$ cat src/rtl/run_ctrl.sv
// rtl/run_ctrl.sv - preload / settle / run / drain sequencer for a processor core and its data memory
// Optional build macro: RUN_CTRL_TIMEOUT_EN (abort a run after TIMEOUT_MAX cycles without done)
module run_ctrl #(
    parameter logic [7:0]  RES_BASE    = 8'd64,
    parameter int          RES_LEN     = 4,
    parameter int          SETTLE      = 2,
    parameter logic [15:0] TIMEOUT_MAX = 16'd4000
) (
    input  logic        clk,
    input  logic        rst,
    input  logic        go,
    output logic        busy,
    input  logic        load_valid,
    output logic        load_ready,
    input  logic [7:0]  load_addr,
    input  logic [7:0]  load_data,
    input  logic        load_last,
    output logic        core_start,
    input  logic        core_done,
    output logic        mem_own,
    output logic        mem_we,
    output logic [7:0]  mem_addr,
    output logic [7:0]  mem_wdata,
    input  logic [7:0]  mem_rdata,
    output logic        res_valid,
    input  logic        res_ready,
    output logic [7:0]  res_data,
    output logic [15:0] cycles,
    output logic        timeout,
    output logic        fin
);

    typedef enum logic [2:0] {S_IDLE, S_LOAD, S_SETTLE, S_RUN, S_DRAIN, S_FIN} state_t;
    typedef enum logic [1:0] {D_WAIT, D_CAP, D_HOLD} dstep_t;

    state_t      state_q, state_d;
    dstep_t      dstep_q, dstep_d;
    logic        done_q, last_q, last_d;
    logic [3:0]  settle_q, settle_d;
    logic [7:0]  idx_q, idx_d;
    logic        busy_d, load_ready_d, core_start_d, mem_own_d, mem_we_d;
    logic [7:0]  mem_addr_d, mem_wdata_d, res_data_d;
    logic        res_valid_d, timeout_d, fin_d;
    logic [15:0] cycles_d;

`ifndef RUN_CTRL_TIMEOUT_EN
    logic unused_tmax;
    assign unused_tmax = ^TIMEOUT_MAX;
`endif

    always_comb begin
        state_d      = state_q;
        dstep_d      = dstep_q;
        last_d       = last_q;
        settle_d     = settle_q;
        idx_d        = idx_q;
        busy_d       = busy;
        load_ready_d = load_ready;
        core_start_d = core_start;
        mem_own_d    = mem_own;
        mem_we_d     = 1'b0;
        mem_addr_d   = mem_addr;
        mem_wdata_d  = mem_wdata;
        res_valid_d  = res_valid;
        res_data_d   = res_data;
        cycles_d     = cycles;
        timeout_d    = timeout;
        fin_d        = 1'b0;
        case (state_q)
            S_IDLE: begin
                if (go) begin
                    state_d      = S_LOAD;
                    busy_d       = 1'b1;
                    load_ready_d = 1'b1;
                    cycles_d     = 16'd0;
                    timeout_d    = 1'b0;
                    last_d       = 1'b0;
                    mem_own_d    = 1'b1;
                end
            end
            S_LOAD: begin
                // last_q marks the cycle the final beat's write is on the bus
                if (last_q) begin
                    state_d      = S_SETTLE;
                    mem_own_d    = 1'b0;
                    core_start_d = 1'b0;
                    settle_d     = 4'd0;
                end else if (load_valid && load_ready) begin
                    mem_we_d    = 1'b1;
                    mem_addr_d  = load_addr;
                    mem_wdata_d = load_data;
                    if (load_last) begin
                        load_ready_d = 1'b0;
                        last_d       = 1'b1;
                    end
                end
            end
            S_SETTLE: begin
                if (settle_q == 4'(SETTLE - 1)) begin
                    state_d      = S_RUN;
                    core_start_d = 1'b1;
                end else begin
                    settle_d = settle_q + 4'd1;
                end
            end
            S_RUN: begin
                if (done_q) begin
                    state_d      = S_DRAIN;
                    core_start_d = 1'b0;
                    mem_own_d    = 1'b1;
                    mem_addr_d   = RES_BASE;
                    idx_d        = 8'd0;
                    dstep_d      = D_WAIT;
                end
`ifdef RUN_CTRL_TIMEOUT_EN
                else if (cycles == TIMEOUT_MAX) begin
                    state_d      = S_FIN;
                    core_start_d = 1'b0;
                    mem_own_d    = 1'b1;
                    timeout_d    = 1'b1;
                    fin_d        = 1'b1;
                end
`endif
                else if (core_start && cycles != 16'hFFFF) begin
                    cycles_d = cycles + 16'd1;
                end
            end
            S_DRAIN: begin
                // address cycle, then data cycle, then capture and hold for the consumer
                case (dstep_q)
                    D_WAIT: dstep_d = D_CAP;
                    D_CAP: begin
                        res_data_d  = mem_rdata;
                        res_valid_d = 1'b1;
                        dstep_d     = D_HOLD;
                    end
                    D_HOLD: begin
                        if (res_ready) begin
                            res_valid_d = 1'b0;
                            if (idx_q == 8'(RES_LEN - 1)) begin
                                state_d = S_FIN;
                                fin_d   = 1'b1;
                            end else begin
                                idx_d      = idx_q + 8'd1;
                                mem_addr_d = RES_BASE + idx_q + 8'd1;
                                dstep_d    = D_WAIT;
                            end
                        end
                    end
                    default: dstep_d = D_WAIT;
                endcase
            end
            S_FIN: begin
                state_d = S_IDLE;
                busy_d  = 1'b0;
            end
            default: state_d = S_IDLE;
        endcase
    end

    always_ff @(posedge clk) begin
        if (!rst) begin
            state_q    <= S_IDLE;
            dstep_q    <= D_WAIT;
            done_q     <= 1'b0;
            last_q     <= 1'b0;
            settle_q   <= 4'd0;
            idx_q      <= 8'd0;
            busy       <= 1'b0;
            load_ready <= 1'b0;
            core_start <= 1'b0;
            mem_own    <= 1'b1;
            mem_we     <= 1'b0;
            mem_addr   <= 8'd0;
            mem_wdata  <= 8'd0;
            res_valid  <= 1'b0;
            res_data   <= 8'd0;
            cycles     <= 16'd0;
            timeout    <= 1'b0;
            fin        <= 1'b0;
        end else begin
            state_q    <= state_d;
            dstep_q    <= dstep_d;
            done_q     <= (state_q == S_RUN) && core_done;
            last_q     <= last_d;
            settle_q   <= settle_d;
            idx_q      <= idx_d;
            busy       <= busy_d;
            load_ready <= load_ready_d;
            core_start <= core_start_d;
            mem_own    <= mem_own_d;
            mem_we     <= mem_we_d;
            mem_addr   <= mem_addr_d;
            mem_wdata  <= mem_wdata_d;
            res_valid  <= res_valid_d;
            res_data   <= res_data_d;
            cycles     <= cycles_d;
            timeout    <= timeout_d;
            fin        <= fin_d;
        end
    end

endmodule

$ cat config.mk
export PLATFORM = asap7
export DESIGN_NAME = run_ctrl
export DESIGN_NICKNAME = d
export VERILOG_FILES = /design/src/rtl/run_ctrl.sv
export SDC_FILE = /design/constraint.sdc
export NUM_CORES = 1
export LEC_CHECK = 0
export ABC_AREA = 1
export BUFFER_PORTS_ARGS = -buffer_cell BUFx2_ASAP7_75t_R
export CELL_PAD_IN_SITES_DETAIL_PLACEMENT = 1
export CELL_PAD_IN_SITES_GLOBAL_PLACEMENT = 2
export CORE_AREA = 1 1 14.3 14.5
export CORNER = BC
export DETAILED_ROUTE_END_ITERATION = 8
export DIE_AREA = 0 0 15.3 15.5
export PLACE_DENSITY_LB_ADDON = 0.25
export SKIP_CTS_REPAIR_TIMING = 1
export SYNTH_ARGS = -nofsm -noshare
export SYNTH_HDL_FRONTEND = slang
export SYNTH_SLANG_ARGS = --single-unit
$ cat constraint.sdc
# times in ps, capacitances in fF
create_clock -name clk -period 250 [get_ports clk]
set_clock_uncertainty 15 [all_clocks]
set_input_delay 25 -clock clk [delete_from_list [all_inputs] [get_ports clk]]
set_output_delay 25 -clock clk [all_outputs]
set_load 1 [all_outputs]
# Word-level counts from Yosys, hierarchy flattened
# Index checks and enable logic that the tools add are counted.
[op_classes]
n_addsub = 5
eq_ne = 27
n_mux = 53
n_bitwise = 3
n_reduce_logical = 30
[ops]
columns = ["cell", "n"]
rows = [
  ["8-bit two-way mux", 10],
  ["16-bit two-way mux", 3],
  ["16-bit one-hot mux with 2 select lines", 1],
  ["2-bit != test (second input constant)", 15],
  ["8-bit one-hot mux with 3 select lines", 1],
  ["3-bit two-way mux", 7],
  ["4-bit AND reduction", 5],
  ["16-bit by 1-bit adder with 16-bit output (second input constant)", 1],
  ["8-bit by 1-bit adder with 8-bit output (second input constant)", 2],
  ["16-bit != test (second input constant)", 1],
  ["8-bit one-hot mux with 2 select lines", 1],
  ["1-bit two-way mux", 15],
  ["3-bit one-hot mux with 5 select lines", 1],
  ["7-bit AND reduction", 2],
  ["2-bit nonzero test", 6],
  ["5-bit AND reduction", 2],
  ["3-bit AND reduction", 3],
  ["3-bit nonzero test", 3],
  ["7-bit by 8-bit adder with 8-bit output (first input constant)", 1],
  ["8-bit by 2-bit equality test with 1-bit output (second input constant)", 1],
  ["4-bit two-way mux", 2],
  ["1-bit one-hot mux with 2 select lines", 4],
  ["4-bit one-hot mux with 2 select lines", 1],
  ["3-bit by 2-bit equality test with 1-bit output (second input constant)", 2],
  ["other kinds (17)", 28],
]
[word_totals]
ff_bits = 66
input_bits = 31
word_cells = 135

# Logic depth before layout (Yosys ltp)
# Gate-level depths: netlist (run 1).
[depth]
word_depth = 6
mapped_depth = 10

# Worst setup path after synthesis (run 1)
# No wires, ideal clock.
[synth_path]
kind = "register to register"
start = "register state_q[2]"
end = "register idx_q[2]"
t_arrival_ps = 198.1
required_time_ps = 219.6
slack_ps = 21.5
stages_incl_launch_ff = 8
path_buffers = 1
period_less_slack_ps = 228.5
path_cell_list = "DFFHQNx1 > BUFx4f > NOR2x2 > INVx2 > OAI21x1 > NOR2x2 > AND2x2 > NOR2x2"
[synth_via]
elab_chain_cells = 3
[synth_lines]
columns = ["element", "line_no", "source"]
rows = [
  ["start: declaration", "36", "state_t state_q, state_d;"],
  ["start signal: assignment", "182", "state_q <= state_d;"],
  ["3-bit equality test / 3-bit by 2-bit equality test with 1-bit output (equally long branches)", "69", "case (state_q)"],
  ["2-bit != test (no line) / 2-bit nonzero test (equally long branches)", "-", ""],
  ["5-bit AND reduction (no line)", "-", ""],
  ["end signal: assignment", "187", "idx_q <= idx_d;"],
  ["end: declaration", "40", "logic [7:0] idx_q, idx_d;"],
]
# Parallel ways exist; a longest one is shown, timed or not.
# A chain may end at the register's enable or synchronous reset.

# Worst setup path after layout (run 1)
[layout_path]
start = "register state_q[1]"
end = "register mem_addr[7]"
[layout_via]
elab_chain_cells = 3
[layout_lines]
columns = ["element", "line_no", "source"]
rows = [
  ["3-bit equality test, or another cell as far along", "69", ""],
  ["2-bit != test (no line) / 3-bit nonzero test (equally long branches)", "-", ""],
  ["7-bit AND reduction (no line)", "-", ""],
  ["end signal: assignment", "193", "mem_addr <= mem_addr_d;"],
  ["end: declaration", "22", "output logic [7:0] mem_addr,"],
]
# Parallel ways exist; a longest one is shown, timed or not.

==> flow_summary.yaml, run 1 <==
run_status:
  status: "finished, final reports clean"
critical_path:
  start_kind: "flop"
  arrival_ps: 261
  r2r-start: "state_q[1]"
  r2r-end: "mem_addr[7]"
  crit_required_ps: 276
  critPathKind: "flop to flop"
  cp_max_fo: 9
  rrSetupSlack_ps: 15
  endpoint_kind: "flop"
  reg2reg_depth: 9
synthesis:
  syn_inst: 531
  synth.most_common_cell: "INVx1"
  syn_nets: 562
  synth_common_cells: "INVx1 (88), NAND2x1 (84), NOR2x1 (67)"
  synth_top_area_frac: 0.310
  yosys_warnings: 1
  synth_ff_type: "DFFHQNx1"
  async_flop_share: 0
  yosys_register_bits: 66
  seq_area_frac_synth: 0.310
  synth_area_leaders: "DFFHQNx1 (31%), NAND2x1 (12%), AOI21x1 (10%), NOR2x1 (9.4%), OAI21x1 (7.5%)"
  syn_avg_cell_area_sq_um: 0.117
  synth.distinct_cells: 30
  synth_top_area_cell: "DFFHQNx1"
  synthesis.area_sq_um: 62.2
floorplan:
  fp.dieH_microns: 15.5
  die_area_sq_um: 237
  die_x_microns: 15.3
  start_util: 0.355
  io_pins: 79
  num_rows: 49
  fp.coreArea_sq_um: 175
drt:
  dr.first_iter.drc_count: 75
  vias_per_cell: 5.96
  dr.pass1.iters: 2
  drt_wl_total_microns: 1370
  drt-wirelength-per-cell_microns: 1.76
  ant_nets: 0
  post-route-drc-count: 0
  dr_total_vias: 4634
clock_tree:
  path_clk_slew_ps: 17
  cts_tree: "done"
  clk_latency_ps: 48
  cts_buffers: 9
  cts.path.max_buffers: 2
  cts.sink_count: 66
  htreeDepth: 3
  cts_root_buf: "BUFx4"
power:
  ir_drop_v: 0.00404
  pwr_density_cell_nw_per_um2: 19700
  cellLeakagePower_nw: 47.8
grt:
  grt_pass1_wl_microns: 2160
  track_usage: 0.0713
  grt_pass1_vias: 4590
  overflow: 0
  grt_max_degree: 24
job:
  maxCapViolations: 0
place:
  dp_cells: 704
  gp_congestion: 0.561
  dp_hpwl_microns: 1030
  port_buffers: 77
  dp_slack_ps: -1.62
finish:
  final_util: 0.438
  fin_nets: 706
  final_cells: 777
  fillers: 1221
  num_antenna_cells: 0
  drive_above_1_share: 0.352
  syn_to_final_growth_pct: 23.4
worst_hold_path:
  hp-start: "load_addr[6]"
  hold_class: "input pin to flop"
  min_path_cells: 6
  hold_end: "mem_addr[6]"
sta:
  setup_viol: 0
  tns_ps: 0
  max_slew.worst_pin.slew_ps: 59.4
  maxSlewHeadroom: 0.814
  timing_hold_violations_final: 0
  finalMaxSlewViolations: 0
  clock.fmax_mhz: 4260
  timing.final.ws_setup_ps: 15.4
  rsz0062_at_grt: "false"
  post-route-period-util: 0.939
  min_period_ps: 235
layout by cell type, fill, tap and decap left out, types with 14 or more instances in the layout:
cell type / n
AND2x2: 16
AO21x1: 14
AOI21x1: 55
BUFx2: 135
BUFx3: 14
DFFHQNx1: 65
INVx1: 88
NAND2x1: 84
NOR2x1: 67
OA21x2: 20
OAI21x1: 40
kinds of logic after synthesis:
kind of cell,Yosys count,synth area share
simple gates,207,0.327
compound gates,139,0.251
flops,66,0.310
other cells,1,0.000704
buf+inv,111,0.0933
xor+xnor,7,0.0181
per-layer routing:
metal / share of wire / routed length [microns] / track usage / up-vias
M1: - / - / - / 1948
M2: 0.40 / 543 / 0.152 / 2482
M3: 0.49 / 675 / 0.141 / 141
M4: 0.062 / 84 / 0.0265 / 63
M5: 0.045 / 61 / 0.0289 / 0
M6: 0 / 0 / 0 / 0
M7: 0 / 0 / 0 / -
sequential cells by signal, summed over array words and instances, names as in the netlist:
register and count:
mem_addr 8, settle_q 4, mem_we 1, last_q 1, res_valid 1, core_start 1
busy 1, fin 1, cycles 16, state_q 3, idx_q 8, done_q 1
mem_own 1, dstep_q 2, mem_wdata 8, res_data 8, load_ready 1
cell type report:
| cell class | instances | area [sq um] | share of cell area |
|---|---|---|---|
| sequential | 66 | 19.3 | 0.251 |
| clock buffer | 15 | 1.85 | 0.0241 |
| timing repair buffer | 152 | 11.5 | 0.150 |
| tie | 1 | 0.0437 | 0.000570 |
| multi-input combinational | 353 | 37.1 | 0.483 |
| inverter | 92 | 4.10 | 0.0534 |
| tap | 98 | 2.86 | 0.0373 |
how the worst max path moves through the flow:
stage               startpoint          end
finish              state_q[1]  mem_addr[7]
CTS                 state_q[2]  mem_addr[7]
global placement    state_q[2]  mem_addr[7]
global route        state_q[2]  mem_addr[7]
floorplan           state_q[2]     idx_q[2]
detailed placement  state_q[2]  mem_addr[7]
through the flow:
stage	power (W)	hold WS (ps)	instance area (sq um)
5_1_grt	0.00157	0.911	76.7
6_report	0.00151	1.54	76.7
3_3_place_gp	0.00118	24.9	70.6
3_5_place_dp	0.00119	24.9	70.6
4_1_cts	0.00151	-28.0	72.4
2_1_floorplan	0.00108	10.6	62.2
power by group:
| group | internal [W] | switching, W | leakage, nW |
|---|---|---|---|
| clock network | 0.000177 | 0.000151 | 1.49 |
| registers | 0.000487 | 0.0000487 | 10.9 |
| logic | 0.000241 | 0.000407 | 35.4 |
critical path: stages, from the launching register on:
cell and delay, ps:
DFFHQNx1 52, BUFx3 25, NAND2x2 15, NOR3x2 25, NAND2x2 17, AND2x4 23, NOR2x2 24, INVx2 10
NOR2x1 13, NOR2x2 7
Note: power is estimated with default switching activity, not from simulation.
==> inputs of run 2 (changes only) <==
--- a/config.mk
+++ b/config.mk
@@ -8,11 +8,12 @@
 export ABC_AREA = 1
 export BUFFER_PORTS_ARGS = -buffer_cell BUFx2_ASAP7_75t_R
 export CELL_PAD_IN_SITES_DETAIL_PLACEMENT = 1
-export CELL_PAD_IN_SITES_GLOBAL_PLACEMENT = 2
-export CORE_AREA = 1 1 14.3 14.5
+export CELL_PAD_IN_SITES_GLOBAL_PLACEMENT = 1
+export CORE_AREA = 1 1 13 13.2
 export CORNER = BC
+export CTS_CLUSTER_DIAMETER = 15
 export DETAILED_ROUTE_END_ITERATION = 8
-export DIE_AREA = 0 0 15.3 15.5
+export DIE_AREA = 0 0 14 14.2
 export PLACE_DENSITY_LB_ADDON = 0.25
 export SKIP_CTS_REPAIR_TIMING = 1
 export SYNTH_ARGS = -nofsm -noshare
==> run 2 against run 1 <==
Compared with the run above: flip-flop and latch count did not move; combinational power grew 1%; power rose by 6.0%; design area up 0.48%; sequential share of layout area is 0.12 points lower; utilization is 11 points higher; critical path depth is the same; non-clock buffer count rose by 2; final cell count shrank 1.0%; routed wire length is 0.81% higher; register-to-register slack got worse by 6 ps.
==> flow_summary.yaml, run 2 (synthesis results as in run 1) <==
grt:
  grt_pass1_wl_microns: 2140
  track_usage: 0.0840
  overflow: 0
  grt_max_degree: 26
  grt_pass1_vias: 4652
finish:
  drive_above_1_share: 0.354
  final_common_cell: "BUFx2"
  regMostFlops: "cycles"
  layout_common_cells: "BUFx2 (135), INVx1 (88), NAND2x1 (84), NOR2x1 (67), DFFHQNx1 (65)"
  syn_to_final_growth_pct: 23.9
  fillers: 1104
  num_antenna_cells: 0
  fin_nets: 708
  largest_reg_flops: 16
worst_hold_path:
  hold_class: "input pin to flop"
  min_path_cells: 5
place:
  gp_congestion: 0.533
  port_buffers: 77
  dp_slack_ps: 6.76
  dp_hpwl_microns: 1040
clock_tree:
  clk_latency_ps: 47
  cts_root_buf: "BUFx4"
  path_clk_slew_ps: 17
  cts_buffers: 9
  htreeDepth: 3
  cts_tree: "done"
  cts.path.max_buffers: 2
  cts.sink_count: 66
drt:
  post-route-drc-count: 0
  dr.first_iter.drc_count: 45
  drt-wirelength-per-cell_microns: 1.79
  drt_wl_total_microns: 1380
  dr.pass1.iters: 2
  vias_per_cell: 6.09
  ant_nets: 0
  dr_total_vias: 4685
power:
  ir_drop_v: 0.00461
  cellLeakagePower_nw: 48.4
  pwr_density_cell_nw_per_um2: 20800
sta:
  clock.fmax_mhz: 4160
  tns_ps: 0
  setup_viol: 0
  maxSlewHeadroom: 0.720
  rsz0062_at_grt: "false"
  min_period_ps: 240
  post-route-period-util: 0.961
  timing.final.ws_setup_ps: 9.63
  timing_hold_violations_final: 0
  finalMaxSlewViolations: 0
  whs_ps: 2.05
  max_slew.worst_pin.slew_ps: 89.7
run_status:
  status: "finished, final reports clean"
critical_path:
  start_kind: "flop"
  crit_path_max_incr_delay_ps: 54
  path_cells: "BUFx3, NAND2x2, NOR3x2, NAND2x2, AND2x4, NOR2x2, INVx2, NOR2x1, NOR2x2"
  crit_required_ps: 274
  critPathKind: "flop to flop"
  endpoint_kind: "flop"
  cp_max_fo: 9
  slowest_stage: "DFFHQNx1"
  reg2reg_depth: 9
  arrival_ps: 265
floorplan:
  fp.coreArea_sq_um: 142
  die_area_sq_um: 199
  num_rows: 44
  die_x_microns: 14
  fp.dieH_microns: 14.2
  start_util: 0.439
  io_pins: 79
job:
  maxCapViolations: 0
==> run 2: cell count changes in the layout (fill, tap and decap cells not counted), sizes merged <==
cell / change
INV: +1
BUF: +1
==> run 2: report_power, final <==
part	switching (W)	internal, W
registers	0.0000482	0.000487
logic	0.000411	0.000244
clock network	0.000153	0.000257
==> run 2: final timing paths <==
check               start          end  slack, ps
min reg2reg   mem_addr[1]  mem_addr[1]         30
max            state_q[2]  mem_addr[7]         10
min          load_addr[2]  mem_addr[2]          2
max reg2reg    state_q[2]  mem_addr[7]         10
==> run 2: layout make-up <==
cell class	count	area [sq um]	share of cell area
Sequential cell	66	19.3	0.250
Tap cell	88	2.57	0.0333
Inverter	92	4.10	0.0532
Tie cell	1	0.0437	0.000568
Timing Repair Buffer	154	11.6	0.150
Multi-Input combinational cell	353	37.1	0.481
Clock buffer	14	2.38	0.0308
Clock inverter	1	0.0729	0.000946
==> run 2: metrics by stage <==
stage	util	power (W)	std cells	cell area [sq um]
floorplan	-	0.00108	531	62.2
global placement	0.496	0.00118	696	70.4
detailed placement	0.496	0.00119	696	70.4
CTS	0.514	0.00159	711	72.8
global route	0.544	0.00166	769	77.1
finish	0.544	0.00160	769	77.1
==> run 2: critical path, delay by kind of cell, from the launching register on <==
family / cells / cell delay (ps)
buffers and inverters: 2 / 36
DFF: 1 / 54
and+or+nand+nor: 7 / 123
==> run 2: metal layers <==
layer,global-route usage,wire length (microns),vias up,part of all wire
M7,0,0,-,0
M6,0,0,0,0
M5,0.0342,61,0,0.044
M4,0.0241,74,66,0.054
M3,0.179,729,158,0.53
M2,0.170,510,2509,0.37
M1,-,-,1952,-
==> inputs of run 3 (changes only) <==
--- a/config.mk
+++ b/config.mk
@@ -5,15 +5,14 @@
 export SDC_FILE = /design/constraint.sdc
 export NUM_CORES = 1
 export LEC_CHECK = 0
-export ABC_AREA = 1
 export BUFFER_PORTS_ARGS = -buffer_cell BUFx2_ASAP7_75t_R
 export CELL_PAD_IN_SITES_DETAIL_PLACEMENT = 1
 export CELL_PAD_IN_SITES_GLOBAL_PLACEMENT = 1
-export CORE_AREA = 1 1 13 13.2
+export CORE_AREA = 1 1 11.8 12
 export CORNER = BC
 export CTS_CLUSTER_DIAMETER = 15
 export DETAILED_ROUTE_END_ITERATION = 8
-export DIE_AREA = 0 0 14 14.2
+export DIE_AREA = 0 0 12.8 13
 export PLACE_DENSITY_LB_ADDON = 0.25
 export SKIP_CTS_REPAIR_TIMING = 1
 export SYNTH_ARGS = -nofsm -noshare
==> run 3 against run 2 <==
Compared with the run above: synthesized cell count down 24%; first-iteration DRC count grew 100%; largest cell class unchanged; worst hold slack gained 0.50 ps; sequential power is 2% lower; critical endpoint is now cycles[2]; register-to-register slack hardly changed; design area fell by 18%; maximum frequency shrank 0.55%.
==> flow_summary.yaml, run 3 <==
clock_tree:
  cts.path.max_buffers: 2
  htreeDepth: 3
  path_clk_slew_ps: 15
  clk_latency_ps: 46
  cts_root_buf: "BUFx4"
  cts_buffers: 9
  cts.sink_count: 66
  cts_tree: "done"
job:
  maxCapViolations: 0
synthesis:
  synthesis.area_sq_um: 49.1
  synth_compound_area_frac: 0.227
  synth_area_leaders: "DFFHQNx1 (39%), NAND2x1 (6.2%), OA211x2 (6.2%), INVx1 (6.2%), NOR2x1 (3.6%)"
  syn_nets: 432
  post_synth_xor_area_fraction: 0.0163
  yosys.area_share.simple: 0.266
  synthAdderAreaFrac: 0
  seq_area_frac_synth: 0.392
  syn_inst: 401
  synth.distinct_cells: 35
  yosys_register_bits: 66
  synth_top_area_frac: 0.392
  async_flop_share: 0
  syn_avg_cell_area_sq_um: 0.122
  synth_ff_type: "DFFHQNx1"
  synth_comb_area_leader: "simple AND/OR/NAND/NOR gates"
  synth_top_area_cell: "DFFHQNx1"
  yosys_warnings: 1
  synth.most_common_cell: "INVx1"
  synth_common_cells: "INVx1 (69), DFFHQNx1 (66), NAND2x1 (35)"
floorplan:
  fp.coreArea_sq_um: 116
  fp.dieH_microns: 13
  start_util: 0.423
  num_rows: 40
  io_pins: 79
  die_area_sq_um: 166
  die_x_microns: 12.8
sta:
  setup_viol: 0
  maxSlewHeadroom: 0.814
  timing_hold_violations_final: 0
  finalMaxSlewViolations: 0
  tns_ps: 0
  clock.fmax_mhz: 4140
  post-route-period-util: 0.967
  rsz0062_at_grt: "false"
  max_slew.worst_pin.slew_ps: 59.5
  min_period_ps: 242
run_status:
  status: "finished, final reports clean"
critical_path:
  crit_path_max_incr_delay_ps: 40
  cp_num_buf_inv: 1
  critPathKind: "flop to flop"
  start_kind: "flop"
  crit_required_ps: 271
  endpoint_kind: "flop"
  cp.depth: 7
  path_cells: "OR5x1, OR4x1, OR5x1, AOI21x1, BUFx3, AOI22x1, AOI21x1"
  arrival_ps: 263
  crit_family: "simple AND/OR/NAND/NOR gates"
  slowest_stage: "OR5x1"
  cp_max_fo: 6
  reg2reg_depth: 7
drt:
  drt-wirelength-per-cell_microns: 1.74
  post-route-drc-count: 0
  vias_per_cell: 6.43
  ant_nets: 0
  dr.pass1.iters: 3
  dr.first_iter.drc_count: 90
  dr_total_vias: 4045
  drt_wl_total_microns: 1100
worst_hold_path:
  min_path_cells: 4
  hold_class: "input pin to flop"
finish:
  syn_to_final_growth_pct: 28.3
  num_antenna_cells: 0
  fin_nets: 579
  regMostFlops: "cycles"
  drive_above_1_share: 0.452
  final_common_cell: "BUFx2"
  largest_reg_flops: 16
  layout_common_cells: "BUFx2 (124), INVx1 (69), DFFHQNx1 (65), NAND2x1 (35), BUFx3 (32)"
  final_util: 0.542
  fillers: 899
grt:
  grt_max_degree: 34
  grt_pass1_vias: 3873
  overflow: 0
  track_usage: 0.0787
  grt_pass1_wl_microns: 1720
power:
  cellLeakagePower_nw: 41.1
  pwr-share-comb: 0.386
  seq_power_share: 0.417
  power.internal_w: 0.000837
  swShare: 0.336
  p_clk_frac: 0.197
  p_switching_w: 0.000424
  pwr_density_cell_nw_per_um2: 20000
  ir_drop_v: 0.00963
place:
  port_buffers: 77
  gp_congestion: 0.525
  dp_hpwl_microns: 792
[run 3: power by group through the flow]
| stage | Clock (W) | Sequential [W] | Combinational, W |
|---|---|---|---|
| detailed placement | 0 | 0.000541 | 0.000471 |
| global route | 0.000262 | 0.000530 | 0.000513 |
| floorplan | 0 | 0.000536 | 0.000367 |
| CTS | 0.000252 | 0.000527 | 0.000472 |
| global placement | 0 | 0.000541 | 0.000466 |
| finish | 0.000248 | 0.000526 | 0.000486 |
[run 3: final timing paths]
| path | start | to | slack [ps] |
|---|---|---|---|
| setup / recovery | cycles[7] | cycles[2] | 8 |
| hold / removal | load_addr[0] | mem_addr[0] | 3 |
| setup reg to reg | cycles[7] | cycles[2] | 8 |
| hold reg to reg | cycles[2] | cycles[2] | 25 |
[run 3: cells by family (layout without fill, tap and decap cells)]
family,Yosys count,in the layout
AOI/OAI and AO/OA,98,98
and+or+nand+nor,141,141
other,1,1
DFF,66,66
xor gates and xnor gates,5,5
buffers and inverters,90,238
[run 3: per-layer routing]
metal	share of wire	wire length, microns	vias up	global-route usage
M4	0.066	72	63	0.0239
M6	0	0	0	0
M1	-	-	1648	-
M3	0.51	555	180	0.158
M5	0.050	55	0	0.0377
M7	0	0	-	0
M2	0.38	412	2154	0.165
[run 3: stage by stage]
| stage | setup slack [ps] | power, W | hold slack, ps | std cells | cell area, sq um |
|---|---|---|---|---|---|
| global placement | 7.38 | 0.00101 | 23.8 | 570 | 58.2 |
| finish | 8.31 | 0.00126 | 2.55 | 629 | 62.9 |
| detailed placement | 3.99 | 0.00101 | 24.5 | 570 | 58.2 |
| global route | 0.984 | 0.00130 | 1.70 | 629 | 62.9 |
| floorplan | 0.196 | 0.000903 | 12.8 | 401 | 49.1 |
| CTS | 6.31 | 0.00125 | -25.1 | 582 | 59.5 |
[run 3: final cells by class]
type / count / area (sq um) / area share
tie cells: 1 / 0.0437 / 0.000695
flip-flops and latches: 66 / 19.3 / 0.306
repair buffers: 157 / 12.0 / 0.190
multi-input cells: 244 / 25.0 / 0.398
inverters: 69 / 3.02 / 0.0480
clock buffers: 12 / 1.27 / 0.0202
well taps: 80 / 2.33 / 0.0371
[run 3: tightest hold or removal path, stage by stage]
cell and delay, ps:
BUFx2 10, BUFx2 12, AO221x1 16, AND3x1 12
